### src/rtl/sigmoid_backprop.sv
// Sigmoid backward pass: grad = err * act * (1 - act), Q3.5 in and out.
// Three-stage valid/ready pipeline; all stages shift together on adv.
module sigmoid_backprop (
  input  logic       clk,
  input  logic       reset,
  input  logic       en,
  input  logic       in_valid,
  output logic       in_ready,
  input  logic [7:0] act,
  input  logic [7:0] err,
  output logic       out_valid,
  input  logic       out_ready,
  output logic [7:0] grad
);

  logic adv;
  assign adv      = en & (~out_valid | out_ready);
  assign in_ready = adv;

  logic       v1, v2;
  logic [5:0] a1;
  logic [7:0] e1, e2;
  logic [3:0] d2;

  logic [5:0] a_next;
  always_comb begin
    a_next = act[5:0];
    if (act[7])
      a_next = 6'd0;
    else if (act > 8'h20)
      a_next = 6'h20;
  end

  // a*(32-a) peaks at 256 for a = 16, so 9 bits hold the rounded sum
  logic [8:0] prod;
  logic [3:0] d_next;
  always_comb begin
    prod   = {3'b000, a1} * (9'd32 - {3'b000, a1});
    d_next = 4'((prod + 9'd16) >> 5);
  end

  logic signed [12:0] p;
  logic signed [12:0] g_sh;
  logic        [7:0]  g_next;
  always_comb begin
    p    = $signed(e2) * $signed({1'b0, d2});
    g_sh = (p + 13'sd16) >>> 5;
    if (g_sh > 13'sd127)
      g_next = 8'h7F;
    else if (g_sh < -13'sd128)
      g_next = 8'h80;
    else
      g_next = g_sh[7:0];
  end

  always_ff @(posedge clk) begin
    if (reset) begin
      v1        <= 1'b0;
      v2        <= 1'b0;
      out_valid <= 1'b0;
      a1        <= '0;
      e1        <= '0;
      e2        <= '0;
      d2        <= '0;
      grad      <= '0;
    end else if (adv) begin
      v1        <= in_valid;
      a1        <= a_next;
      e1        <= err;
      v2        <= v1;
      d2        <= d_next;
      e2        <= e1;
      out_valid <= v2;
      grad      <= g_next;
    end
  end

endmodule

### config.mk
export PLATFORM = ihp-sg13g2
export DESIGN_NAME = sigmoid_backprop
export DESIGN_NICKNAME = d
export VERILOG_FILES = /design/src/rtl/sigmoid_backprop.sv
export SDC_FILE = /design/constraint.sdc
export NUM_CORES = 1
export LEC_CHECK = 0
export BUFFER_PORTS_ARGS = -buffer_cell sg13g2_buf_4
export CAP_MARGIN = 20
export CORE_ASPECT_RATIO = 1.4
export CORE_MARGIN = 20
export CORE_UTILIZATION = 30
export CTS_BUF_LIST = sg13g2_buf_8
export CTS_CLUSTER_SIZE = 6
export DETAILED_ROUTE_END_ITERATION = 7
export PLACE_DENSITY = 0.53
export SYNTH_ARGS = -nofsm -noshare
export SYNTH_HDL_FRONTEND = slang
export SYNTH_SLANG_ARGS = --single-unit
### constraint.sdc
create_clock -name clk -period 4.27 [get_ports clk]
set_input_delay 0.2135 -clock clk [delete_from_list [all_inputs] [get_ports clk]]
set_output_delay 0.2135 -clock clk [all_outputs]
set_load 0.02 [all_outputs]
### ihp-sg13g2_excerpts/config.mk
# Excerpt of ihp-sg13g2/config.mk
# A value set with ?= is a default, which the design's own settings replace.
export DONT_USE_CELLS += \
sg13g2_lgcp_1 \
sg13g2_sighold \
sg13g2_slgcp_1 \
sg13g2_dfrbp_2
export MIN_ROUTING_LAYER    ?= Metal2
export MAX_ROUTING_LAYER    ?= Metal5
### ihp-sg13g2_excerpts/tech.lef
# Excerpt of ihp-sg13g2/lef/sg13g2_tech.lef
LAYER Metal2
  TYPE ROUTING ;
  DIRECTION VERTICAL ;
  PITCH 0.48 ;
  WIDTH 0.20 ;
END Metal2
LAYER Metal3
  TYPE ROUTING ;
  DIRECTION HORIZONTAL ;
  PITCH 0.42 ;
  WIDTH 0.20 ;
END Metal3
LAYER Metal4
  TYPE ROUTING ;
  DIRECTION VERTICAL ;
  PITCH 0.48 ;
  WIDTH 0.20 ;
END Metal4
LAYER Metal5
  TYPE ROUTING ;
  DIRECTION HORIZONTAL ;
  PITCH 0.42 ;
  WIDTH 0.20 ;
END Metal5
# Excerpt of ihp-sg13g2/lef/sg13g2_stdcell.lef
SITE CoreSite
  CLASS CORE ;
  SIZE 0.48 BY 3.78 ;
END CoreSite
### ihp-sg13g2_excerpts/setRC.tcl
# Excerpt of ihp-sg13g2/setRC.tcl
# Resistance in kohm and capacitance in pF, per um of wire. Final timing uses extracted values instead.
set_layer_rc -layer Metal2 -resistance 2.53519E-03 -capacitance 1.69121E-04
set_layer_rc -layer Metal3 -resistance 1.54329E-03 -capacitance 1.82832E-04
set_layer_rc -layer Metal4 -resistance 6.31424E-04 -capacitance 1.66454E-04
set_layer_rc -layer Metal5 -resistance 6.84051E-04 -capacitance 8.57431E-05
set_wire_rc -signal -resistance 2.07259E-03 -capacitance 1.73072E-04
set_wire_rc -clock -resistance 2.48603E-03 -capacitance 1.44812E-04
### ihp-sg13g2_excerpts/cells.lib
/* Parts of the Liberty data used for synthesis and timing (excerpt, values as in the source).
   Cells: for some kinds of gate, the type with the most instances after synthesis of the first run.
   Some cells of the worst setup path after layout of the first run are included. Delay tables are
   given for some arcs of that path, cut to the rows and columns near its slews and loads. Where
   several tables fit an arc's edges, the slowest sets its delay; tables that set no delay on this
   path are left out. Other cells, attributes and tables are omitted. */
/* ihp-sg13g2/lib/sg13g2_stdcell_typ_1p20V_25C.lib */
library (sg13g2_stdcell_typ_1p20V_25C) {
  delay_model : table_lookup;
  capacitive_load_unit (1,pf);
  leakage_power_unit : "1pW";
  time_unit : "1ns";
  voltage_unit : "1V";
  nom_temperature : 25;
  nom_voltage : 1.2;
  operating_conditions (sg13g2_stdcell_typ_1p20V_25C) {
    process : 1;
    temperature : 25;
    voltage : 1.2;
  }
  lu_table_template (TIMING_DELAY_7x7ds1) {
    variable_1 : input_net_transition;
    variable_2 : total_output_net_capacitance;
  }
  cell (sg13g2_a21o_2) {
    area : 14.5152;
    pin (X) {
      direction : "output";
      function : "((A1*A2)+B1)";
      timing () {
        related_pin : "A1";
        timing_sense : positive_unate;
        timing_type : combinational;
        when : "!B1";
        cell_rise (TIMING_DELAY_7x7ds1) {
          index_1 ("0.0966, 0.174, 0.3294");
          index_2 ("0.001, 0.0468");
          values ( \
            "0.124011, 0.201969", \
            "0.15128, 0.230672", \
            "0.191153, 0.274413" \
          );
        }
      }
    }
    pin (A1) {
      direction : "input";
      capacitance : 0.00289873;
    }
    pin (A2) {
      direction : "input";
      capacitance : 0.00289238;
    }
    pin (B1) {
      direction : "input";
      capacitance : 0.00274853;
    }
  }
  cell (sg13g2_a21oi_1) {
    area : 9.072;
    cell_leakage_power : 114.477;
    pin (Y) {
      direction : "output";
      function : "!((A1*A2)+B1)";
    }
    pin (A1) {
      direction : "input";
      capacitance : 0.00301392;
    }
    pin (A2) {
      direction : "input";
      capacitance : 0.00304949;
    }
    pin (B1) {
      direction : "input";
      capacitance : 0.00287829;
    }
  }
  cell (sg13g2_and3_1) {
    area : 12.7008;
    pin (X) {
      direction : "output";
      function : "(A*B*C)";
      timing () {
        related_pin : "B";
        timing_sense : positive_unate;
        timing_type : combinational;
        cell_fall (TIMING_DELAY_7x7ds1) {
          index_1 ("0.0966, 0.174, 0.3294");
          index_2 ("0.001, 0.0234, 0.039");
          values ( \
            "0.102498, 0.161188, 0.196473", \
            "0.126763, 0.187159, 0.222501", \
            "0.161503, 0.22569, 0.261164" \
          );
        }
      }
    }
    pin (A) {
      direction : "input";
      capacitance : 0.00253572;
    }
    pin (B) {
      direction : "input";
      capacitance : 0.00251441;
    }
    pin (C) {
      direction : "input";
      capacitance : 0.00252248;
    }
  }
  cell (sg13g2_buf_1) {
    area : 7.2576;
    pin (X) {
      direction : "output";
      function : "A";
      timing () {
        related_pin : "A";
        timing_sense : positive_unate;
        timing_type : combinational;
        cell_rise (TIMING_DELAY_7x7ds1) {
          index_1 ("0.0186, 0.0966");
          index_2 ("0.0234, 0.039");
          values ( \
            "0.115315, 0.158891", \
            "0.149228, 0.192875" \
          );
        }
      }
    }
    pin (A) {
      direction : "input";
      capacitance : 0.00226339;
    }
  }
  cell (sg13g2_dfrbpq_1) {
    area : 48.9888;
    pin (Q) {
      direction : "output";
      function : "IQ";
      timing () {
        related_pin : "CLK";
        timing_sense : non_unate;
        timing_type : rising_edge;
        cell_rise (TIMING_DELAY_7x7ds1) {
          index_1 ("0.0186, 0.0966");
          index_2 ("0.001, 0.0234");
          values ( \
            "0.156312, 0.221556", \
            "0.193883, 0.259702" \
          );
        }
      }
    }
    pin (CLK) {
      direction : "input";
      capacitance : 0.00276968;
    }
    pin (D) {
      direction : "input";
      capacitance : 0.00141962;
    }
    pin (RESET_B) {
      direction : "input";
      capacitance : 0.00508666;
    }
    ff (IQ,IQN) {
      clear : "RESET_B'";
      clocked_on : "CLK";
      next_state : "D";
    }
  }
  cell (sg13g2_nand2_1) {
    area : 7.2576;
    cell_leakage_power : 81.2456;
    pin (Y) {
      direction : "output";
      function : "!(A*B)";
      timing () {
        related_pin : "A";
        timing_sense : negative_unate;
        timing_type : combinational;
        cell_fall (TIMING_DELAY_7x7ds1) {
          index_1 ("0.0966, 0.174");
          index_2 ("0.001, 0.0234");
          values ( \
            "0.0529312, 0.165599", \
            "0.0657727, 0.201198" \
          );
        }
      }
    }
    pin (A) {
      direction : "input";
      capacitance : 0.00288593;
    }
    pin (B) {
      direction : "input";
      capacitance : 0.00297812;
    }
  }
  cell (sg13g2_nor2_1) {
    area : 7.2576;
    cell_leakage_power : 82.9235;
    pin (Y) {
      direction : "output";
      function : "!(A+B)";
    }
    pin (A) {
      direction : "input";
      capacitance : 0.00304068;
    }
    pin (B) {
      direction : "input";
      capacitance : 0.00291906;
    }
  }
  cell (sg13g2_o21ai_1) {
    area : 9.072;
    cell_leakage_power : 126.64;
    pin (Y) {
      direction : "output";
      function : "!((A1+A2)*B1)";
    }
    pin (A1) {
      direction : "input";
      capacitance : 0.00337155;
    }
    pin (A2) {
      direction : "input";
      capacitance : 0.0033406;
    }
    pin (B1) {
      direction : "input";
      capacitance : 0.00320963;
    }
  }
  cell (sg13g2_xnor2_1) {
    area : 14.5152;
    pin (Y) {
      direction : "output";
      function : "!(A^B)";
      timing () {
        related_pin : "B";
        timing_sense : non_unate;
        timing_type : combinational;
        cell_rise (TIMING_DELAY_7x7ds1) {
          index_1 ("0.0186, 0.0966, 0.174");
          index_2 ("0.001, 0.0234, 0.039");
          values ( \
            "0.04714, 0.18021, 0.270233", \
            "0.0754391, 0.216223, 0.306536", \
            "0.0931871, 0.250497, 0.341779" \
          );
        }
      }
    }
    pin (A) {
      direction : "input";
      capacitance : 0.00562179;
    }
    pin (B) {
      direction : "input";
      capacitance : 0.00508831;
    }
  }
}
# Cells and area after synthesis of the first run, for the excerpt's cell types
# synth_cells_by_type
cell	count	area_um2
nand2_1	74	537.1
a21oi_1	46	417.3
nor2_1	39	283.0
o21ai_1	37	335.7
dfrbpq_1	36	1763.6
buf_1	35	254.0
xnor2_1	23	333.8
and3_1	4	50.8
a21o_2	1	14.5
other types (25)	161	1828.0
all cells	456	5817.9

# Slew, load and delay along the final worst setup path of the first run
# Loads are pin plus wire capacitance. Wire resistance can move a delay away from a plain table lookup.
# layout_path_start
path_type	flip-flop to flip-flop
launch_clock_arrival_ns	0.1722
# layout_arcs
cell	pins	edges	wire_delay_in_ns	input_slew_ns	load_pF	arc_delay_ns
dfrbpq_1	CLK->Q	rise->rise	0.0000	0.0290	0.0191	0.2141
buf_1	A->X	rise->rise	0.0000	0.0851	0.0343	0.1741
nand2_1	A->Y	rise->fall	0.0010	0.1454	0.0143	0.1364
xnor2_1	A->Y	fall->fall	0.0002	0.1114	0.0065	0.1350
xnor2_1	B->Y	fall->rise	0.0001	0.0632	0.0147	0.1475
xnor2_1	B->Y	rise->rise	0.0002	0.1512	0.0134	0.1725
a22oi_1	A1->Y	rise->fall	0.0001	0.1502	0.0220	0.2004
o21ai_1	A1->Y	fall->rise	0.0002	0.1644	0.0198	0.2534
a21o_2	A1->X	rise->rise	0.0002	0.2292	0.0138	0.1879
nand4_1	B->Y	rise->fall	0.0002	0.0500	0.0127	0.1758
and3_1	B->X	fall->fall	0.0002	0.1988	0.0076	0.1504
a221oi_1	A1->Y	fall->rise	0.0000	0.0385	0.0056	0.1550
a21oi_1	A2->Y	rise->fall	0.0001	0.1394	0.0021	0.0884
# layout_capture
arrival_time_ns	2.3656
required_time_ns	4.3222
setup_slack_ns	1.9566

==> flow_summary.json, run 1 <==
{
  "antenna_cells": 0,
  "layout-drive-gt1-share_pct": 8.35,
  "chipHeight_um": 205,
  "post-cts-setup-buffers": 0,
  "wl_metal4_um": 360,
  "synth-seq-cells": 36,
  "r2r_slack_ps": 1960,
  "drt-metal2-wl_mm": 6.33,
  "clk_pin_slew_ps": 30,
  "finalWorstPathRequiredPeriod_ps": 2310,
  "dp_hpwl_mm": 8.91,
  "hp-class": "input port to flop",
  "wl_per_cell_um": 21.1,
  "routed-wl-metal3_mm": 4.41,
  "fmax_mhz": 432,
  "setup_viol": 0,
  "rr_worst_depth": 12,
  "slew_headroom_pct": 83.2,
  "clockRootBuffer": "buf_8",
  "cp-endpoint": "grad[5]",
  "yosysMostFrequentCell": "nand2_1",
  "synth_ff_type": "dfrbpq_1",
  "ant_nets": 0,
  "grt_pass1_vias": 3036,
  "final_nets": 546,
  "rsz0062_at_grt": "no",
  "slew_violations": 0,
  "yosys.cell_types.count": 34,
  "cp-start-kind": "flop",
  "cts_max_level": 3,
  "syn_inst": 456,
  "routed_wl_mm": 11.1,
  "startpoint": "d2[1]",
  "fin_crit_sh_pct": 54.2,
  "status": "finished clean",
  "port_buffers": 30,
  "reg2reg_from": "d2[1]",
  "die_area_mm2": 0.0323,
  "nFillCells": 1267,
  "synth_common_cells": "74 x nand2_1, 46 x a21oi_1, 39 x nor2_1",
  "drt-initial-drc-count": 182,
  "rows": 42,
  "synth_top_area_share_pct": 30.3,
  "clockBufferDepth": 2,
  "drt_first_pass_iters": 4,
  "postSynthAreaPerCell_um2": 12.8,
  "die_w_um": 158,
  "pin_count": 31,
  "insertion_delay_ps": 180,
  "tightestPinTransition_ps": 420,
  "tritoncts": "done",
  "arrival_ps": 2370,
  "worstReg2RegEnd": "grad[5]",
  "grt_antenna_before_repair": 0,
  "critPathCaptureType": "flop",
  "finalHoldViolCount": 0,
  "p_leak_nw": 770,
  "ir_drop_mv": 1.14,
  "clock_sinks": 36,
  "clock_skew_ps": 6.12,
  "cts_inserted_buffers": 9,
  "initial_utilization_pct": 31.3,
  "hold_path_depth": 2,
  "placed_area_mm2": 0.00631,
  "ys_seq_area_share_pct": 30.3,
  "cp_max_fo": 8,
  "core-area_mm2": 0.0186,
  "taps": 0,
  "yosys_warnings": 1,
  "p_per_area_mw_per_mm2": 122,
  "grt.overflow.total": 0,
  "synth_largest_area_cell": "dfrbpq_1",
  "setup_tns_ps": 0,
  "final_area_mm2": 0.00655,
  "drc": 0,
  "syn_to_final_growth_pct": 12.5,
  "worstPathRequired_ps": 4320,
  "viasPerCell": 6.01,
  "synthTopCellsByArea": "dfrbpq_1 30%, nand2_1 9.2%, a21oi_1 7.2%",
  "grt_max_degree": 9,
  "cts_resized": 0,
  "vias": 3167,
  "grt_usage_pct": 4.81,
  "power_mw": 0.801,
  "cap_violations": 0,
  "syn_area_mm2": 0.00582,
  "drv_fanout": 0,
  "path_class": "flop to flop",
  "hold_start": "reset",
  "ctsHoldBuffers": 0,
  "gp_congestion": 0.507,
  "grt_pass1_wl_mm": 18.1
}
-- state kept, by name, summed over array words and instances (netlist names) --
signal     flops
v2             1
out_valid      1
e1             8
e2             8
d2             4
grad           7
v1             1
a1             6
-- how the worst min path moves through the flow --
stage	endpoint	slack [ps]
6_report	e1[5]	200
5_1_grt	e1[5]	190
2_1_floorplan	e2[3]	270
4_1_cts	e1[5]	190
3_3_place_gp	e2[6]	280
3_5_place_dp	e2[0]	290
-- per-stage QoR --
stage / std cells / setup WS [ps] / utilization, % / hold slack [ps]
floorplan: 491 / 2360 / - / 273
global placement: 514 / 2040 / 34.0 / 282
detailed placement: 514 / 2000 / 34.0 / 287
CTS: 527 / 1980 / 35.2 / 190
global route: 527 / 1720 / 35.2 / 186
finish: 527 / 1960 / 35.2 / 199
-- placed cells by master (no fill, tap or decap), drive strengths merged --
master	n
nand2	77
buf	77
a21oi	46
nor2	39
o21ai	37
dfrbpq	36
tiehi	36
xnor2	23
a22oi	23
inv	16
and2	16
nand3	15
xor2	13
nand2b	12
nor3	12
nand4	8
a221oi	8
mux2	7
nor2b	5
a21o	5
and3	4
or2	4
nand3b	3
and4	2
or4	1
nor4	1
or3	1
-- logic make-up after synthesis --
| kind of cell | after synthesis | synth area share, % |
|---|---|---|
| buf+inv | 57 | 9.20 |
| xor+xnor | 36 | 8.98 |
| flops | 36 | 30.3 |
| compound gates | 119 | 20.3 |
| mux | 7 | 2.18 |
| other cells | 1 | 0.125 |
| simple gates | 200 | 28.8 |
-- metal layers --
metal / vias to the layer above / global-route usage (%) / share of wire, %
Metal1: 1684 / - / -
Metal3: 64 / 6.86 / 40
Metal2: 1419 / 13.0 / 57
Metal5: - / 0 / 0
Metal4: 0 / 0.0417 / 3.2
-- worst max-delay path: stages (launching register included) --
cell	delay (ps)
dfrbpq_1	210
buf_1	170
nand2_1	140
xnor2_1	130
xnor2_1	150
xnor2_1	170
a22oi_1	200
o21ai_1	250
a21o_2	190
nand4_1	180
and3_1	150
a221oi_1	150
a21oi_1	90
-- cell type report --
cell class | instances | area, um^2 | area share, %
clock buffer | 9 | 212 | 3.24
multi-input combinational | 362 | 3510 | 53.6
timing repair buffer | 68 | 711 | 10.9
clock inverter | 4 | 21.8 | 0.333
inverter | 12 | 65.3 | 0.998
tie | 36 | 261 | 3.99
sequential | 36 | 1760 | 26.9
-- report_power, final --
part / switching [mW] / internal, mW
Clock: 0.100 / 0.157
Combinational: 0.0375 / 0.0277
Sequential: 0.00639 / 0.471
No activity file was read; power rests on OpenSTA's default activity.
==> inputs of run 2 (changes only) <==
Clock period 4.27 ns to 2.2 ns, I/O delays scaled along.
==> flow_summary.json, run 2 (synthesized netlist as in run 1, its figures left out) <==
{
  "antenna_cells": 0,
  "grt_usage_pct": 4.72,
  "path_class": "flop to flop",
  "status": "finished clean",
  "clock_sinks": 36,
  "grt_antenna_before_repair": 0,
  "reg_top3": "e1 x8, e2 x8, grad x7",
  "syn_to_final_growth_pct": 14.4,
  "drt_first_pass_iters": 4,
  "wl_metal4_um": 204,
  "die_area_mm2": 0.0323,
  "fin_crit_sh_pct": 92.8,
  "routed-wl-metal3_mm": 4.46,
  "arrival_ps": 2090,
  "chipHeight_um": 205,
  "most-common-layout-cells": "74 x nand2_1, 50 x buf_1, 46 x a21oi_1",
  "slew_headroom_pct": 83.5,
  "clockBufferDepth": 2,
  "grt_pass1_wl_mm": 17.8,
  "final_area_mm2": 0.00666,
  "final_common_cell": "nand2_1",
  "final_nets": 560,
  "wl_per_cell_um": 20.3,
  "taps": 0,
  "rr_worst_depth": 12,
  "clock_skew_ps": 2.66,
  "setup_viol": 0,
  "placed_area_mm2": 0.00636,
  "nFillCells": 1297,
  "drc": 0,
  "fmax_mhz": 490,
  "cp_max_fo": 8,
  "ant_nets": 0,
  "vias": 3094,
  "p_leak_nw": 760,
  "hold_path_depth": 2,
  "pin_count": 31,
  "grt_max_degree": 9,
  "ctsHoldBuffers": 0,
  "drv_fanout": 0,
  "layout-drive-gt1-share_pct": 8.69,
  "worstPathRequired_ps": 2250,
  "slew_violations": 0,
  "tightestPinTransition_ps": 414,
  "drt-metal2-wl_mm": 6.32,
  "ir_drop_mv": 4.02,
  "grt.overflow.total": 0,
  "p_per_area_mw_per_mm2": 233,
  "insertion_delay_ps": 170,
  "viasPerCell": 5.72,
  "critPathCaptureType": "flop",
  "core-area_mm2": 0.0186,
  "routed_wl_mm": 11.0,
  "rows": 42,
  "cp-start-kind": "flop",
  "finalWorstPathRequiredPeriod_ps": 2040,
  "grt_pass1_vias": 3047,
  "clockRootBuffer": "buf_8",
  "cts_inserted_buffers": 9,
  "die_w_um": 158,
  "drt-initial-drc-count": 125,
  "port_buffers": 30,
  "clk_pin_slew_ps": 30,
  "dp_hpwl_mm": 8.80,
  "cap_violations": 0,
  "utilization_pct": 35.8,
  "initial_utilization_pct": 31.3,
  "cts_max_level": 3,
  "gp_congestion": 0.509,
  "finalHoldViolCount": 0,
  "hp-class": "input port to flop",
  "tritoncts": "done"
}
run 2: cell types whose count changed in the layout (fill, tap and decap cells not counted):
cell and delta:
dfrbpq_1 -1, buf_2 +2, buf_1 +12, dfrbpq_2 +1
run 2: stage by stage:
stage	hold slack, ps	setup slack (ps)	setup TNS [ps]	instances	power [mW]
2_1_floorplan	216	291	0	491	1.02
3_3_place_gp	254	123	0	520	1.06
3_5_place_dp	256	131	0	520	1.06
4_1_cts	67.4	123	0	533	1.57
5_1_grt	60.6	-38.4	-49.9	541	1.62
6_report	76.1	158	0	541	1.55
run 2: final cells by class:
type / count / area [um^2] / area share, %
tie: 36 / 261 / 3.93
timing repair buffer: 82 / 816 / 12.3
sequential: 36 / 1770 / 26.5
clock buffer: 9 / 212 / 3.19
inverter: 12 / 65.3 / 0.981
clock inverter: 4 / 21.8 / 0.327
multi-input combinational: 362 / 3510 / 52.8
run 2: worst paths after layout:
| kind | start | end | slack (ps) |
|---|---|---|---|
| max | e2[2] | grad[5] | 160 |
| max reg2reg | e2[2] | grad[5] | 160 |
| min reg2reg | e1[6] | e2[6] | 290 |
| min | reset | e1[7] | 80 |
run 2: worst max-delay path: stages (launching register included):
cell,delay (ps)
dfrbpq_1,230
buf_2,130
nand3b_1,110
a22oi_1,110
xnor2_1,150
xor2_1,190
xnor2_1,110
o21ai_1,200
buf_1,140
nand4_1,170
and3_1,140
a221oi_1,150
a21oi_1,90
run 2: metal layers:
| layer | share of wire (%) | GRT usage (%) | up-vias |
|---|---|---|---|
| Metal1 | - | - | 1714 |
| Metal2 | 58 | 12.7 | 1337 |
| Metal3 | 41 | 6.76 | 43 |
| Metal4 | 1.9 | 0 | 0 |
| Metal5 | 0 | 0 | - |
run 2: power by group:
group          switching (mW)  internal, mW
registers              0.0138         0.914
clock network           0.192         0.305
logic                  0.0709        0.0543
run 2: repair_timing:
action                                  4_1_cts  5_1_grt
resized for setup                             0        2
setup buffers                                 0        8
endpoints found under the setup margin        0        3
==> inputs of run 3 (changes only) <==
Settings changed: CAP_MARGIN 20 to 10, RECOVER_POWER set to 25.
==> flow_summary.json, run 3 (synthesized netlist as in run 1, its figures left out) <==
{
  "cap_violations": 0,
  "routed_wl_mm": 11.0,
  "rows": 42,
  "arrival_ps": 2090,
  "finalWorstPathRequiredPeriod_ps": 2040,
  "clockBufferDepth": 2,
  "highest_layer": "Metal4",
  "clk_pin_slew_ps": 30,
  "chipHeight_um": 205,
  "path_class": "flop to flop",
  "finalHoldViolCount": 0,
  "wl_per_cell_um": 20.3,
  "crit_path_cell_trace": "nand2_1 > xor2_1 > xnor2_1 > xor2_1 > xnor2_1 > o21ai_1 > buf_1 > nand4_1 > and3_1 > a221oi_1 > a21oi_1",
  "hp-class": "input port to flop",
  "setup_tns_ps": 0,
  "die_area_mm2": 0.0323,
  "critPathBufInv": 1,
  "power.internal_mw": 1.27,
  "drv_fanout": 0,
  "critPathCaptureType": "flop",
  "grt_antenna_before_repair": 0,
  "cts_max_level": 3,
  "cpLargestDelayFamily": "XOR/XNOR gates",
  "worst_path_largest_cell_delay_ps": 270,
  "ant_nets": 0,
  "dp_hpwl_mm": 8.80,
  "routed-wl-metal3_mm": 4.48,
  "syn_to_final_growth_pct": 13.3,
  "grt_pass1_vias": 3047,
  "placed_area_mm2": 0.00636,
  "fmax_mhz": 489,
  "seqPwrFrac_pct": 59.9,
  "cts_inserted_buffers": 9,
  "utilization_pct": 35.4,
  "hold_start": "reset",
  "insertion_delay_ps": 170,
  "nFillCells": 1301,
  "drt_first_pass_iters": 5,
  "p_leak_nw": 762,
  "reg_top3": "e1 x8, e2 x8, grad x7",
  "pin_count": 31,
  "taps": 0,
  "antenna_cells": 0,
  "final_common_cell": "nand2_1",
  "core-area_mm2": 0.0186,
  "slew_headroom_pct": 83.5,
  "tightestPinTransition_ps": 414,
  "clockRootBuffer": "buf_8",
  "initial_utilization_pct": 31.3,
  "final_nets": 560,
  "port_buffers": 30,
  "p_comb_share_pct": 7.9,
  "crit_slowest_cell": "dfrbpq_1",
  "grt_max_degree": 9,
  "ctsHoldBuffers": 0,
  "drt-initial-drc-count": 134,
  "clock_skew_ps": 3.03,
  "slew_violations": 0,
  "viasPerCell": 5.75,
  "startpoint": "e2[6]",
  "layout-drive-gt1-share_pct": 7.02,
  "status": "finished clean",
  "p_per_area_mw_per_mm2": 235,
  "vias": 3111,
  "wl_metal4_um": 217,
  "grt_usage_pct": 4.72,
  "grt_pass1_wl_mm": 17.8,
  "grt.overflow.total": 0,
  "p_sw_mw": 0.276,
  "drc": 0,
  "clock_sinks": 36,
  "worstPathRequired_ps": 2250,
  "setup_viol": 0,
  "p_sw_share_pct": 17.8,
  "clock_power_share_pct": 32.1,
  "final_area_mm2": 0.00659,
  "drt-metal2-wl_mm": 6.30,
  "ir_drop_mv": 4.02,
  "cp_max_fo": 7,
  "die_w_um": 158,
  "tritoncts": "done",
  "gp_congestion": 0.509,
  "reg2reg_from": "e2[6]",
  "fin_crit_sh_pct": 92.9,
  "cp-start-kind": "flop",
  "most-common-layout-cells": "74 x nand2_1, 59 x buf_1, 46 x a21oi_1"
}
-- run 3: changes by cell type in the layout (fill, tap and decap cells not counted) --
cell / delta
buf_1: +9
buf_4: -9
-- run 3: final timing paths --
check             to  depth (start not counted)  slack, ps
max          grad[5]                         11        160
min reg2reg    e2[6]                          2        290
max reg2reg  grad[5]                         11        160
min            e1[7]                          2         80
-- run 3: power by group through the flow --
stage	combinational, mW	clock (mW)	sequential, mW
after detailed placement	0.125	0	0.935
after global placement	0.124	0	0.935
after global routing	0.139	0.547	0.929
after CTS	0.126	0.516	0.927
after floorplan	0.0876	0	0.930
final	0.123	0.497	0.927
-- run 3: metal layers --
layer   vias up  GRT usage, %
Metal5        -             0
Metal4        0             0
Metal3       42          6.76
Metal2     1353          12.7
Metal1     1716             -
-- run 3: cell type report --
class | count | area, um^2 | area share, %
tie cells | 36 | 261 | 3.96
repair buffers | 82 | 751 | 11.4
multi-input cells | 362 | 3510 | 53.3
flip-flops and latches | 36 | 1770 | 26.8
clock buffers | 9 | 212 | 3.22
clock inverters | 4 | 21.8 | 0.330
inverters | 12 | 65.3 | 0.991
-- run 3: what timing repair did --
item	CTS	global route
resized for setup	0	2
endpoints found under the setup margin	0	3
setup buffers	0	8
-- run 3: metrics by stage --
| step | total power [mW] | setup slack, ps | std cells | hold slack, ps |
|---|---|---|---|---|
| after global routing | 1.61 | -38.4 | 541 | 60.6 |
| after global placement | 1.06 | 123 | 520 | 254 |
| after floorplan | 1.02 | 291 | 491 | 216 |
| after detailed placement | 1.06 | 131 | 520 | 256 |
| final | 1.55 | 157 | 541 | 76.2 |
| after CTS | 1.57 | 123 | 533 | 67.4 |
